<file path="src/rtl/mux_select_scanner_if.sv">
// Handshake and mux-facing signals of the 4-to-1 mux select scanner.
// master = controlling logic plus the mux itself, slave = the scanner.
interface mux_select_scanner_if;
    logic       start;
    logic       abort;
    logic [3:0] chan_mask;
    logic       q_in;
    logic       s1;
    logic       s0;
    logic       busy;
    logic       sample_valid;
    logic [1:0] sample_idx;
    logic [3:0] snapshot;
    logic       scan_done;

    modport master (
        output start, abort, chan_mask, q_in,
        input  s1, s0, busy, sample_valid, sample_idx, snapshot, scan_done
    );

    modport slave (
        input  start, abort, chan_mask, q_in,
        output s1, s0, busy, sample_valid, sample_idx, snapshot, scan_done
    );
endinterface

</file>
<file path="src/rtl/mux_select_scanner.sv">
// Steps the mux selects through the enabled channels, holding each for DWELL cycles and sampling Q.
// Optional macro CONTINUOUS_SCAN_EN: wrap back to the lowest channel after each pass instead of idling.
module mux_select_scanner #(
    parameter int DWELL = 4,
    parameter int CNT_W = 8
) (
    input  logic                 clk,
    input  logic                 rst,
    mux_select_scanner_if.slave  bus
);

    typedef enum logic {IDLE, SCAN} state_t;

    localparam logic [CNT_W-1:0] RELOAD = CNT_W'(DWELL - 1);

    function automatic logic [1:0] lowest_chan(input logic [3:0] m);
        logic [1:0] idx;
        idx = 2'd0;
        for (int i = 3; i >= 0; i--) begin
            if (m[i]) idx = 2'(i);
        end
        return idx;
    endfunction

    // Returns {found, idx} of the lowest enabled channel strictly above cur.
    function automatic logic [2:0] next_chan(input logic [3:0] m, input logic [1:0] cur);
        logic [2:0] r;
        r = 3'd0;
        for (int i = 3; i >= 0; i--) begin
            if (m[i] && (2'(i) > cur)) r = {1'b1, 2'(i)};
        end
        return r;
    endfunction

    state_t           state_q, state_d;
    logic [1:0]       sel_q, sel_d;
    logic [CNT_W-1:0] cnt_q, cnt_d;
    logic [3:0]       mask_q, mask_d;
    logic [3:0]       snapshot_q, snapshot_d;
    logic [1:0]       sample_idx_q, sample_idx_d;
    logic             sample_valid_q, sample_valid_d;
    logic             scan_done_q, scan_done_d;
    logic             busy_q, busy_d;
    logic [2:0]       nxt;

    always_comb begin
        state_d        = state_q;
        sel_d          = sel_q;
        cnt_d          = cnt_q;
        mask_d         = mask_q;
        snapshot_d     = snapshot_q;
        sample_idx_d   = sample_idx_q;
        sample_valid_d = 1'b0;
        scan_done_d    = 1'b0;
        busy_d         = busy_q;
        nxt            = next_chan(mask_q, sel_q);

        case (state_q)
            IDLE: begin
                if (bus.start && !bus.abort && (bus.chan_mask != 4'd0)) begin
                    state_d    = SCAN;
                    mask_d     = bus.chan_mask;
                    snapshot_d = 4'd0;
                    sel_d      = lowest_chan(bus.chan_mask);
                    cnt_d      = RELOAD;
                    busy_d     = 1'b1;
                end
            end
            SCAN: begin
                if (bus.abort) begin
                    state_d = IDLE;
                    sel_d   = 2'd0;
                    busy_d  = 1'b0;
                end else if (cnt_q != '0) begin
                    cnt_d = cnt_q - CNT_W'(1);
                end else begin
                    snapshot_d[sel_q] = bus.q_in;
                    sample_idx_d      = sel_q;
                    sample_valid_d    = 1'b1;
                    if (nxt[2]) begin
                        sel_d = nxt[1:0];
                        cnt_d = RELOAD;
                    end else begin
                        scan_done_d = 1'b1;
`ifdef CONTINUOUS_SCAN_EN
                        sel_d = lowest_chan(mask_q);
                        cnt_d = RELOAD;
`else
                        state_d = IDLE;
                        sel_d   = 2'd0;
                        busy_d  = 1'b0;
`endif
                    end
                end
            end
            default: state_d = IDLE;
        endcase
    end

    always_ff @(posedge clk) begin
        if (rst) begin
            state_q        <= IDLE;
            sel_q          <= 2'd0;
            cnt_q          <= '0;
            mask_q         <= 4'd0;
            snapshot_q     <= 4'd0;
            sample_idx_q   <= 2'd0;
            sample_valid_q <= 1'b0;
            scan_done_q    <= 1'b0;
            busy_q         <= 1'b0;
        end else begin
            state_q        <= state_d;
            sel_q          <= sel_d;
            cnt_q          <= cnt_d;
            mask_q         <= mask_d;
            snapshot_q     <= snapshot_d;
            sample_idx_q   <= sample_idx_d;
            sample_valid_q <= sample_valid_d;
            scan_done_q    <= scan_done_d;
            busy_q         <= busy_d;
        end
    end

    assign bus.s1           = sel_q[1];
    assign bus.s0           = sel_q[0];
    assign bus.busy         = busy_q;
    assign bus.sample_valid = sample_valid_q;
    assign bus.sample_idx   = sample_idx_q;
    assign bus.snapshot     = snapshot_q;
    assign bus.scan_done    = scan_done_q;

endmodule
</file>
<file path="src/flat_wrapper.sv">
// flat-port wrapper written by rule: the top's interface ports become plain ports
module mux_select_scanner_flat 
#(
    parameter int DWELL = 4,
    parameter int CNT_W = 8
)
  (clk, rst, bus_start, bus_abort, bus_chan_mask, bus_q_in, bus_s1, bus_s0, bus_busy, bus_sample_valid, bus_sample_idx, bus_snapshot, bus_scan_done);
  mux_select_scanner_if bus_i ();
  input  logic clk;
  input  logic rst;
  input wire logic [$bits(bus_i.start)-1:0] bus_start;
  input wire logic [$bits(bus_i.abort)-1:0] bus_abort;
  input wire logic [$bits(bus_i.chan_mask)-1:0] bus_chan_mask;
  input wire logic [$bits(bus_i.q_in)-1:0] bus_q_in;
  output wire logic [$bits(bus_i.s1)-1:0] bus_s1;
  output wire logic [$bits(bus_i.s0)-1:0] bus_s0;
  output wire logic [$bits(bus_i.busy)-1:0] bus_busy;
  output wire logic [$bits(bus_i.sample_valid)-1:0] bus_sample_valid;
  output wire logic [$bits(bus_i.sample_idx)-1:0] bus_sample_idx;
  output wire logic [$bits(bus_i.snapshot)-1:0] bus_snapshot;
  output wire logic [$bits(bus_i.scan_done)-1:0] bus_scan_done;
  assign bus_i.start = bus_start;
  assign bus_i.abort = bus_abort;
  assign bus_i.chan_mask = bus_chan_mask;
  assign bus_i.q_in = bus_q_in;
  assign bus_s1 = bus_i.s1;
  assign bus_s0 = bus_i.s0;
  assign bus_busy = bus_i.busy;
  assign bus_sample_valid = bus_i.sample_valid;
  assign bus_sample_idx = bus_i.sample_idx;
  assign bus_snapshot = bus_i.snapshot;
  assign bus_scan_done = bus_i.scan_done;
  mux_select_scanner #(.DWELL(DWELL), .CNT_W(CNT_W)) u_core (.clk(clk), .rst(rst), .bus(bus_i));
endmodule
</file>
<file path="config.mk">
export PLATFORM = ihp-sg13g2
export DESIGN_NAME = mux_select_scanner_flat
export DESIGN_NICKNAME = d
export VERILOG_FILES = /design/src/rtl/mux_select_scanner_if.sv /design/src/rtl/mux_select_scanner.sv /design/src/flat_wrapper.sv
export SDC_FILE = /design/constraint.sdc
export NUM_CORES = 1
export LEC_CHECK = 0
export BUFFER_PORTS_ARGS = -buffer_cell sg13g2_buf_2
export CORE_MARGIN = 22
export CORE_UTILIZATION = 51
export CTS_CLUSTER_SIZE = 4
export DETAILED_ROUTE_END_ITERATION = 7
export GPL_ROUTABILITY_DRIVEN = 0
export PLACE_DENSITY_LB_ADDON = 0.1
export SETUP_SLACK_MARGIN = 0.15
export SKIP_CTS_REPAIR_TIMING = 1
export SLEW_MARGIN = 20
export SYNTH_ARGS = -nofsm -noshare
export SYNTH_HDL_FRONTEND = slang
export SYNTH_SLANG_ARGS = --single-unit
</file>
<file path="constraint.sdc">
create_clock -name clk -period 1.17 [get_ports clk]
set_input_delay 0.234 -clock clk [delete_from_list [all_inputs] [get_ports clk]]
set_output_delay 0.234 -clock clk [all_outputs]
set_load 0.02 [all_outputs]
</file>
==> results of run 1 <==
-- worst max-delay path by stage --
stage,start,endpoint,slack [ps],depth (start not counted)
2_1_floorplan,u_core.sel_q[0],u_core.cnt_q[0],40,5
3_3_place_gp,bus_chan_mask[3],u_core.cnt_q[7],2,7
3_5_place_dp,bus_chan_mask[3],u_core.cnt_q[0],-10,6
4_1_cts,u_core.cnt_q[7],u_core.bus.snapshot[3],-40,6
5_1_grt,u_core.cnt_q[6],u_core.bus.sample_idx[1],-70,6
6_report,u_core.cnt_q[6],u_core.bus.sample_idx[1],10,6
-- placed cells by master (no fill, tap or decap), types with 2 or more instances in the layout --
cell,netlist,routed
buf_2,0,29
dfrbpq_1,23,15
o21ai_1,18,18
mux2_1,5,5
or3_1,3,3
inv_1,8,9
buf_1,2,31
tiehi,1,23
nor3_1,6,4
nor2b_1,5,5
a22oi_1,4,4
nand2b_1,8,7
nor2_1,7,7
a21o_1,7,7
nand2_1,15,14
or4_1,2,2
nor3_2,1,3
nand3b_1,3,3
a21oi_1,8,7
nand3_1,5,5
and2_1,6,5
dfrbpq_2,0,8
-- registers in the layout, indices dropped and copies added (netlist names) --
| signal | count |
|---|---|
| u_core.cnt_q | 8 |
| u_core.bus.snapshot | 4 |
| u_core.mask_q | 3 |
| u_core.bus.sample_idx | 2 |
| u_core.sel_q | 2 |
| u_core.bus.busy | 1 |
| u_core.bus.sample_valid | 1 |
| u_core.bus.scan_done | 1 |
| u_core.state_q | 1 |
-- worst max-delay path: cells and delay by family, from the launching register on --
| kind | cells | cell delay, ps |
|---|---|---|
| muxes | 1 | 180 |
| and+or+nand+nor | 4 | 530 |
| buffers and inverters | 1 | 120 |
| DFF | 1 | 210 |
-- synth_stat cells, drive strengths merged, types with 2 or more instances --
cell | number | area [µm²]
nor3 | 7 | 70.76
nand3 | 5 | 45.36
nor4 | 2 | 32.66
or4 | 2 | 29.03
nand2b | 8 | 72.58
nand2 | 15 | 108.9
and2 | 6 | 54.43
o21ai | 18 | 163.3
buf | 4 | 43.55
a22oi | 4 | 43.39
a21oi | 8 | 72.58
mux2 | 5 | 90.72
dfrbpq | 23 | 1127
inv | 8 | 43.55
nor2b | 5 | 45.36
a21o | 7 | 88.91
or3 | 3 | 38.10
nand3b | 3 | 38.10
nor2 | 7 | 50.80
-- cell families after synthesis --
| kind of cell | count (synthesis) | share of synthesized area, % |
|---|---|---|
| muxes | 5 | 3.922 |
| AOI/OAI and AO/OA | 38 | 16.54 |
| buffers and inverters | 12 | 3.765 |
| other | 1 | 0.3137 |
| DFF | 23 | 48.71 |
| and+or+nand+nor | 66 | 26.75 |
-- cell type report --
type	instances	area, µm²
Multi-Input combinational cell	109	1123
Fill cell	228	1350
Clock buffer	7	59.88
Inverter	8	43.55
Sequential cell	23	1141
Timing Repair Buffer	53	428.2
Tie cell	23	166.9
Clock inverter	1	5.443
-- stage by stage --
step | setup TNS [ps] | instance area (µm²) | utilization [%]
floorplan | 0 | 2482 | -
global placement | 0 | 2801 | 64.87
detailed placement | -37.23 | 2801 | 64.87
CTS | -186.3 | 2867 | 66.39
global route | -596.1 | 2968 | 68.74
finish | 0 | 2968 | 68.74
-- power breakdown --
part | switching, mW | total (mW) | internal (mW)
Sequential | 0.0151 | 1.10 | 1.09
Combinational | 0.109 | 0.195 | 0.0856
Clock | 0.171 | 0.278 | 0.107
-- layer usage --
metal | global-route usage, % | up-vias
Metal1 | - | 658
Metal2 | 13.20 | 551
Metal3 | 8.316 | 41
Metal4 | 0.2344 | 0
Metal5 | 0 | -
==> metrics, run 1 <==
largest net degree at the start of global routing=9; Seq cells post-synth=23; WHS Endpoint=u_core.bus.busy; FF-to-FF Start=u_core.cnt_q[6]; Port Buffers=19; final WL=4538 µm; vias=1,250; Die H=111.4 µm; hold path depth=2; initial antenna violation count=0; Clock Skews=17.48 ps; Tot Pwr=1.575 mW; final setup fails=0; pre-CTS setup slack=-13.00 ps; Routed Metal4 length=261 µm; CP peak stage delay=210 ps; number of detailed-route iterations in the first pass=4; Top Metal Used=Metal4; Worst-Skew Late Latency=210 ps; # rows=17; share of layout cells above drive strength 1=20.09%; DIE WIDTH=111.4 µm; slowest CP cell=dfrbpq_2; period utilization=98.82%; max-fanout violation count=0; Seq/Total Area, Yosys=48.71%; hold_ws=217.9 ps; Net count, final=232; DIE AREA=12,400 µm²; CTS tree=built; Critical Path AT=1230 ps; reg-to-reg endpoint=u_core.bus.sample_idx[1]; R2R setup slack=10 ps; Final HPWL DP=3536 µm; CP startpoint kind=flop; crit path time final=1156 ps; setup ws final=13.75 ps; Hold Vio Cnt, Final=0; Synth Flop Type=dfrbpq_1; Syn Std Cell Area=2313 µm²; type of the worst setup path=flop to flop; RSZ-0062 raised after global routing=yes; Clock Path Buffers=2; # clock sinks=23; Core Footprint=4318 µm²; DR iter-0 viols=87; post-route ant nets=0; synth unique cells=27; Syn Inst Count=145; CTS H-tree depth=2; Metal3 Wirelength=1979 µm; Worst-path clk slew=70 ps; GRT Util Overall=5.274%; Mean Syn Cell Area=15.95 µm²; number of well taps=0; CP required=1250 ps; Yosys Warn Count=1; Setup crit end kind=flop; wire length on Metal2=2297 µm; number of global-route vias before repair=1,255; maximum VDD drop=3.354 mV; Rel. slew slack=90.62%; placed insts=208; Via density=5.580; hold wc startpoint=rst; first-pass GRT wire length=7279 µm; area added between synthesis and finish=28.31%; worst reg-to-reg path cell count=6; GRT overflow=0; root buf cell=buf_2; CTS buffer count=5; # DRC=0; worst path cell trace=nor4_2, buf_2, and2_2, nand3_1, mux2_1, and2_1; CP max FO=3; Avg WL per Cell=20.26 µm; pwr dens=530.5 nW/µm²; worst min path class=primary input to flop; antenna cell count=0; I/O pin cnt=20; status=finished clean; fin cells=224; fin. max-slew vios=0; max cap viols=0; LEAKAGE=96.83 nW; starting density of the core=53.57%; Max Freq=0.8649 GHz; Worst Tran Pin Value=235.2 ps
Power figures use the tool's default switching activity.
==> run 2, diff against run 1 <==
Settings changed: CORE_ASPECT_RATIO from default to 1.4, CORE_UTILIZATION 51 to 42.
==> metrics, run 2 (synthesized netlist as in run 1, its figures left out) <==
status=complete, but fails checks; failing checks=negative setup slack; CP peak stage delay=190 ps; Clock Path Buffers=2; crit-path leading delay family=simple AND/OR/NAND/NOR gates; most frequent cells in the layout=buf_1 (32), buf_2 (23), tiehi (23); Worst Tran Pin Value=224.0 ps; number of global-route vias before repair=1,226; antenna cell count=0; Layout Utilization=55.55%; max-fanout violation count=0; Critical Path AT=1270 ps; CP required=1240 ps; Worst Setup SP=u_core.cnt_q[7]; # rows=23; hold_ws=223.5 ps; Setup TNS Final=-89.67 ps; GRT Util Overall=4.776%; type of the worst setup path=flop to flop; post-route ant nets=0; DIE WIDTH=106.7 µm; FF-to-FF Start=u_core.cnt_q[7]; setup ws final=-33.90 ps; Worst-Skew Late Latency=190 ps; number of well taps=0; CTS H-tree depth=2; crit path time final=1204 ps; Die H=131.8 µm; final setup fails=5; crit path to=u_core.sel_q[0]; Core Footprint=5425 µm²; Net Sw Power=0.3065 mW; Worst-path clk slew=50 ps; CP max FO=4; CTS tree=built; LEAKAGE=160.9 nW; CP Depth=8; Avg WL per Cell=20.31 µm; area added between synthesis and finish=30.27%; RSZ-0062 raised after global routing=yes; Max Freq=0.8306 GHz; number of detailed-route iterations in the first pass=4; design area=3014 µm²; first-pass GRT wire length=7272 µm; worst min path class=primary input to flop; Clock Skews=5.458 ps; period utilization=102.9%; max cap viols=0; Port Buffers=19; CTS buffer count=5; largest reg by FF count=u_core.cnt_q; placed inst area=2832 µm²; Setup crit end kind=flop; worst reg-to-reg path cell count=8; internal power=1.364 mW; max reg flops=8; DIE AREA=14,070 µm²; Final HPWL DP=3630 µm; Net count, final=233; Switching Share=18.35%; slowest CP cell=dfrbpq_2; Buf+Inv Stages, Crit Path=3; DR iter-0 viols=45; maximum VDD drop=3.903 mV; fin. max-slew vios=0; sequential share of power=66.2%; R2R setup slack=-30 ps; # DRC=0; Clock Power Share=21.6%; Gate power share=12.2%; reg-to-reg endpoint=u_core.sel_q[0]; share of layout cells above drive strength 1=19.56%; leading cell type in the layout, fill and taps excluded=buf_1; initial antenna violation count=0; fin cells=225; I/O pin cnt=20; starting density of the core=42.64%; root buf cell=buf_4; GRT overflow=0; Fillers=325; largest net degree at the start of global routing=9; final WL=4569 µm; pwr dens=554.4 nW/µm²; CP startpoint kind=flop; worst path cell trace=nor4_2, nand3_1, buf_4, buf_1, a22oi_1, buf_2, o21ai_1, nor2b_1; Hold Vio Cnt, Final=0; placed insts=212; Rel. slew slack=91.07%; # clock sinks=23; Via density=5.458; vias=1,228
==> run 2: cell count changes in the layout (fill, tap and decap cells not counted), sizes merged <==
cell,previous run,this run
buf,60,61
==> run 2: stage by stage <==
stage	power, mW	worst slack [ps]
finish	1.671	-33.90
global route	1.736	-141.4
CTS	1.663	-57.57
detailed placement	1.303	-40.55
global placement	1.301	6.705
floorplan	1.234	38.18
==> run 2: final cells by class <==
cell class	instances	area, µm²	share of cell area [%]
Clock buffer	7	87.09	2.890
Tie cell	23	166.9	5.539
Inverter	8	43.55	1.445
Multi-Input combinational cell	109	1134	37.63
Timing Repair Buffer	54	440.9	14.63
Clock inverter	1	5.443	0.1806
Sequential cell	23	1136	37.69
==> run 2: how the worst min path moves through the flow <==
| stage | cells after the start | endpoint | slack (ps) | start |
|---|---|---|---|---|
| after floorplan | 2 | u_core.cnt_q[7] | 280 | u_core.cnt_q[7] |
| after global placement | 2 | u_core.mask_q[2] | 310 | u_core.mask_q[2] |
| after detailed placement | 2 | u_core.mask_q[2] | 320 | u_core.mask_q[2] |
| after CTS | 2 | u_core.sel_q[1] | 220 | rst |
| after global routing | 2 | u_core.bus.busy | 230 | rst |
| final | 2 | u_core.bus.busy | 220 | rst |
==> run 2: power groups by stage <==
stage / clock, mW / combinational (mW) / sequential, mW
2_1_floorplan: 0 / 0.109 / 1.12
3_3_place_gp: 0 / 0.182 / 1.12
3_5_place_dp: 0 / 0.183 / 1.12
4_1_cts: 0.373 / 0.184 / 1.11
5_1_grt: 0.404 / 0.226 / 1.11
6_report: 0.361 / 0.205 / 1.11
==> run 2: per-layer routing <==
layer   vias up  global-route usage (%)  wire, µm
Metal1      665                       -         -
Metal2      532                   12.59      2650
Metal3       31                   7.124      1736
Metal4        0                       0       181
Metal5        -                       0         0
==> run 3, diff against run 2 <==
Settings changed: ABC_AREA from default to 1.
==> metrics, run 3 <==
status=complete, but fails checks; failing checks=negative setup slack; DIE AREA=14,140 µm²; starting density of the core=42.68%; # DRC=0; final WL=4566 µm; Seq cells post-synth=23; Mean Syn Cell Area=13.97 µm²; hold wc startpoint=bus_chan_mask[3]; Net count, final=250; CTS H-tree depth=2; area added between synthesis and finish=30.25%; Worst Tran Pin Value=184.8 ps; Setup crit end kind=flop; max-fanout violation count=0; DIE WIDTH=107.0 µm; Yosys top cell area share=48.29%; pwr dens=553.8 nW/µm²; most frequent cells in the layout=nand2_1 (34), nor2_1 (26), buf_1 (25); root buf cell=buf_4; Via density=5.231; DR iter-0 viols=60; largest reg by FF count=u_core.cnt_q; hold path depth=3; LEAKAGE=162.5 nW; antenna cell count=0; fin cells=242; Syn Std Cell Area=2333 µm²; I/O pin cnt=20; Buf+Inv Stages, Crit Path=2; most frequent cell after synthesis=nand2_1; CP Depth=11; worst reg-to-reg path cell count=11; Max Freq=0.8392 GHz; share of layout cells above drive strength 1=21.90%; pre-CTS setup slack=18.95 ps; Yosys Warn Count=1; Syn Inst Count=167; number of global-route vias before repair=1,222; max reg flops=8; type of the worst setup path=flop to flop; fin. max-slew vios=0; max cap viols=0; GRT Util Overall=4.855%; hold_ws=216.7 ps; period utilization=101.8%; initial antenna violation count=0; # clock sinks=23; CP startpoint kind=flop; Layout Utilization=55.59%; Port Buffers=19; WHS Endpoint=u_core.mask_q[3]; Setup TNS Final=-21.64 ps; Die H=132.2 µm; CP max FO=8; post-route ant nets=0; Core Footprint=5467 µm²; placed insts=228; Worst-Skew Late Latency=190 ps; largest net degree at the start of global routing=9; reg-to-reg endpoint=u_core.cnt_q[1]; Hold Vio Cnt, Final=0; maximum VDD drop=3.266 mV; Synth top cells by count=nand2_1 (36), nor2_1 (28), dfrbpq_1 (23); setup ws final=-21.64 ps; Clock Path Buffers=2; Seq/Total Area, Yosys=48.29%; cell taking the most area after synthesis=dfrbpq_1; crit path time final=1192 ps; leading cell type in the layout, fill and taps excluded=nand2_1; Clock Skews=6.829 ps; FF-to-FF Start=u_core.cnt_q[1]; final setup fails=1; CTS tree=built; Rel. slew slack=92.63%; Tot Pwr=1.683 mW; synth unique cells=22; worst path cell trace=nor2_2, nand4_1, buf_4, nor2_2, nand2_2, nor2_2, nand2_2, nand2_2, buf_2, o21ai_1, nor2_1; worst min path class=primary input to flop; CP required=1240 ps; first-pass GRT wire length=7214 µm; Avg WL per Cell=18.87 µm; # rows=23; Final HPWL DP=3615 µm; CTS buffer count=5; Worst-path clk slew=50 ps; Synth Flop Type=dfrbpq_1; Fillers=329; number of detailed-route iterations in the first pass=5; RSZ-0062 raised after global routing=yes; crit-path leading delay family=simple AND/OR/NAND/NOR gates; R2R setup slack=-20 ps; GRT overflow=0; slowest CP cell=dfrbpq_2; Worst Setup SP=u_core.cnt_q[1]; design area=3039 µm²; Critical Path AT=1260 ps; number of well taps=0; vias=1,266; CP peak stage delay=190 ps; placed inst area=2818 µm²; synth top area cells=dfrbpq_1 (48%), nand2_1 (11%), nor2_1 (8.7%), a21oi_1 (8.2%), o21ai_1 (3.9%)
==> run 3: cell count changes after synthesis, moves of 5 or more <==
cell,before,now
and2_1,6,0
mux2_1,5,0
o21ai_1,18,10
nand2b_1,8,1
inv_1,8,15
a21oi_1,8,21
nor2_1,7,28
a21o_1,7,0
nor3_1,6,1
nand2_1,15,36
==> run 3: cell families after synthesis <==
kind of cell	after synthesis	synth area share (%)
and+or+nand+nor	87	30.56
AOI/OAI and AO/OA	33	12.98
DFF	23	48.29
buffers and inverters	19	5.366
xor gates and xnor gates	4	2.488
other	1	0.3111
==> run 3: area by class of cell <==
cell class	instances	area (µm²)	area share [%]
timing repair buffer	48	433.6	14.27
sequential	23	1130	37.19
inverter	16	103.4	3.403
tie	23	166.9	5.493
clock inverter	1	5.443	0.1791
multi-input combinational	124	1112	36.60
clock buffer	7	87.09	2.866
==> run 3: worst min-delay path: stages <==
cell,delay (ps)
buf_2,70
inv_1,30
a21oi_1,50
==> run 3: where the power goes <==
part,total [mW],switching (mW),internal (mW)
logic,0.222,0.131,0.0916
clock network,0.354,0.174,0.179
registers,1.11,0.0107,1.10
total,1.68,0.316,1.37
==> run 3: worst max path at each step <==
| stage | end |
|---|---|
| detailed placement | u_core.cnt_q[1] |
| global route | u_core.cnt_q[1] |
| floorplan | u_core.bus.sample_idx[0] |
| CTS | u_core.cnt_q[1] |
| global placement | u_core.cnt_q[5] |
| finish | u_core.cnt_q[1] |
==> run 3: per-layer routing <==
layer / track usage [%] / wire [µm] / vias to the layer above
Metal5: 0 / 0 / -
Metal4: 0.2741 / 304 / 0
Metal3: 5.987 / 1521 / 54
Metal2: 14.15 / 2740 / 530
Metal1: - / - / 682
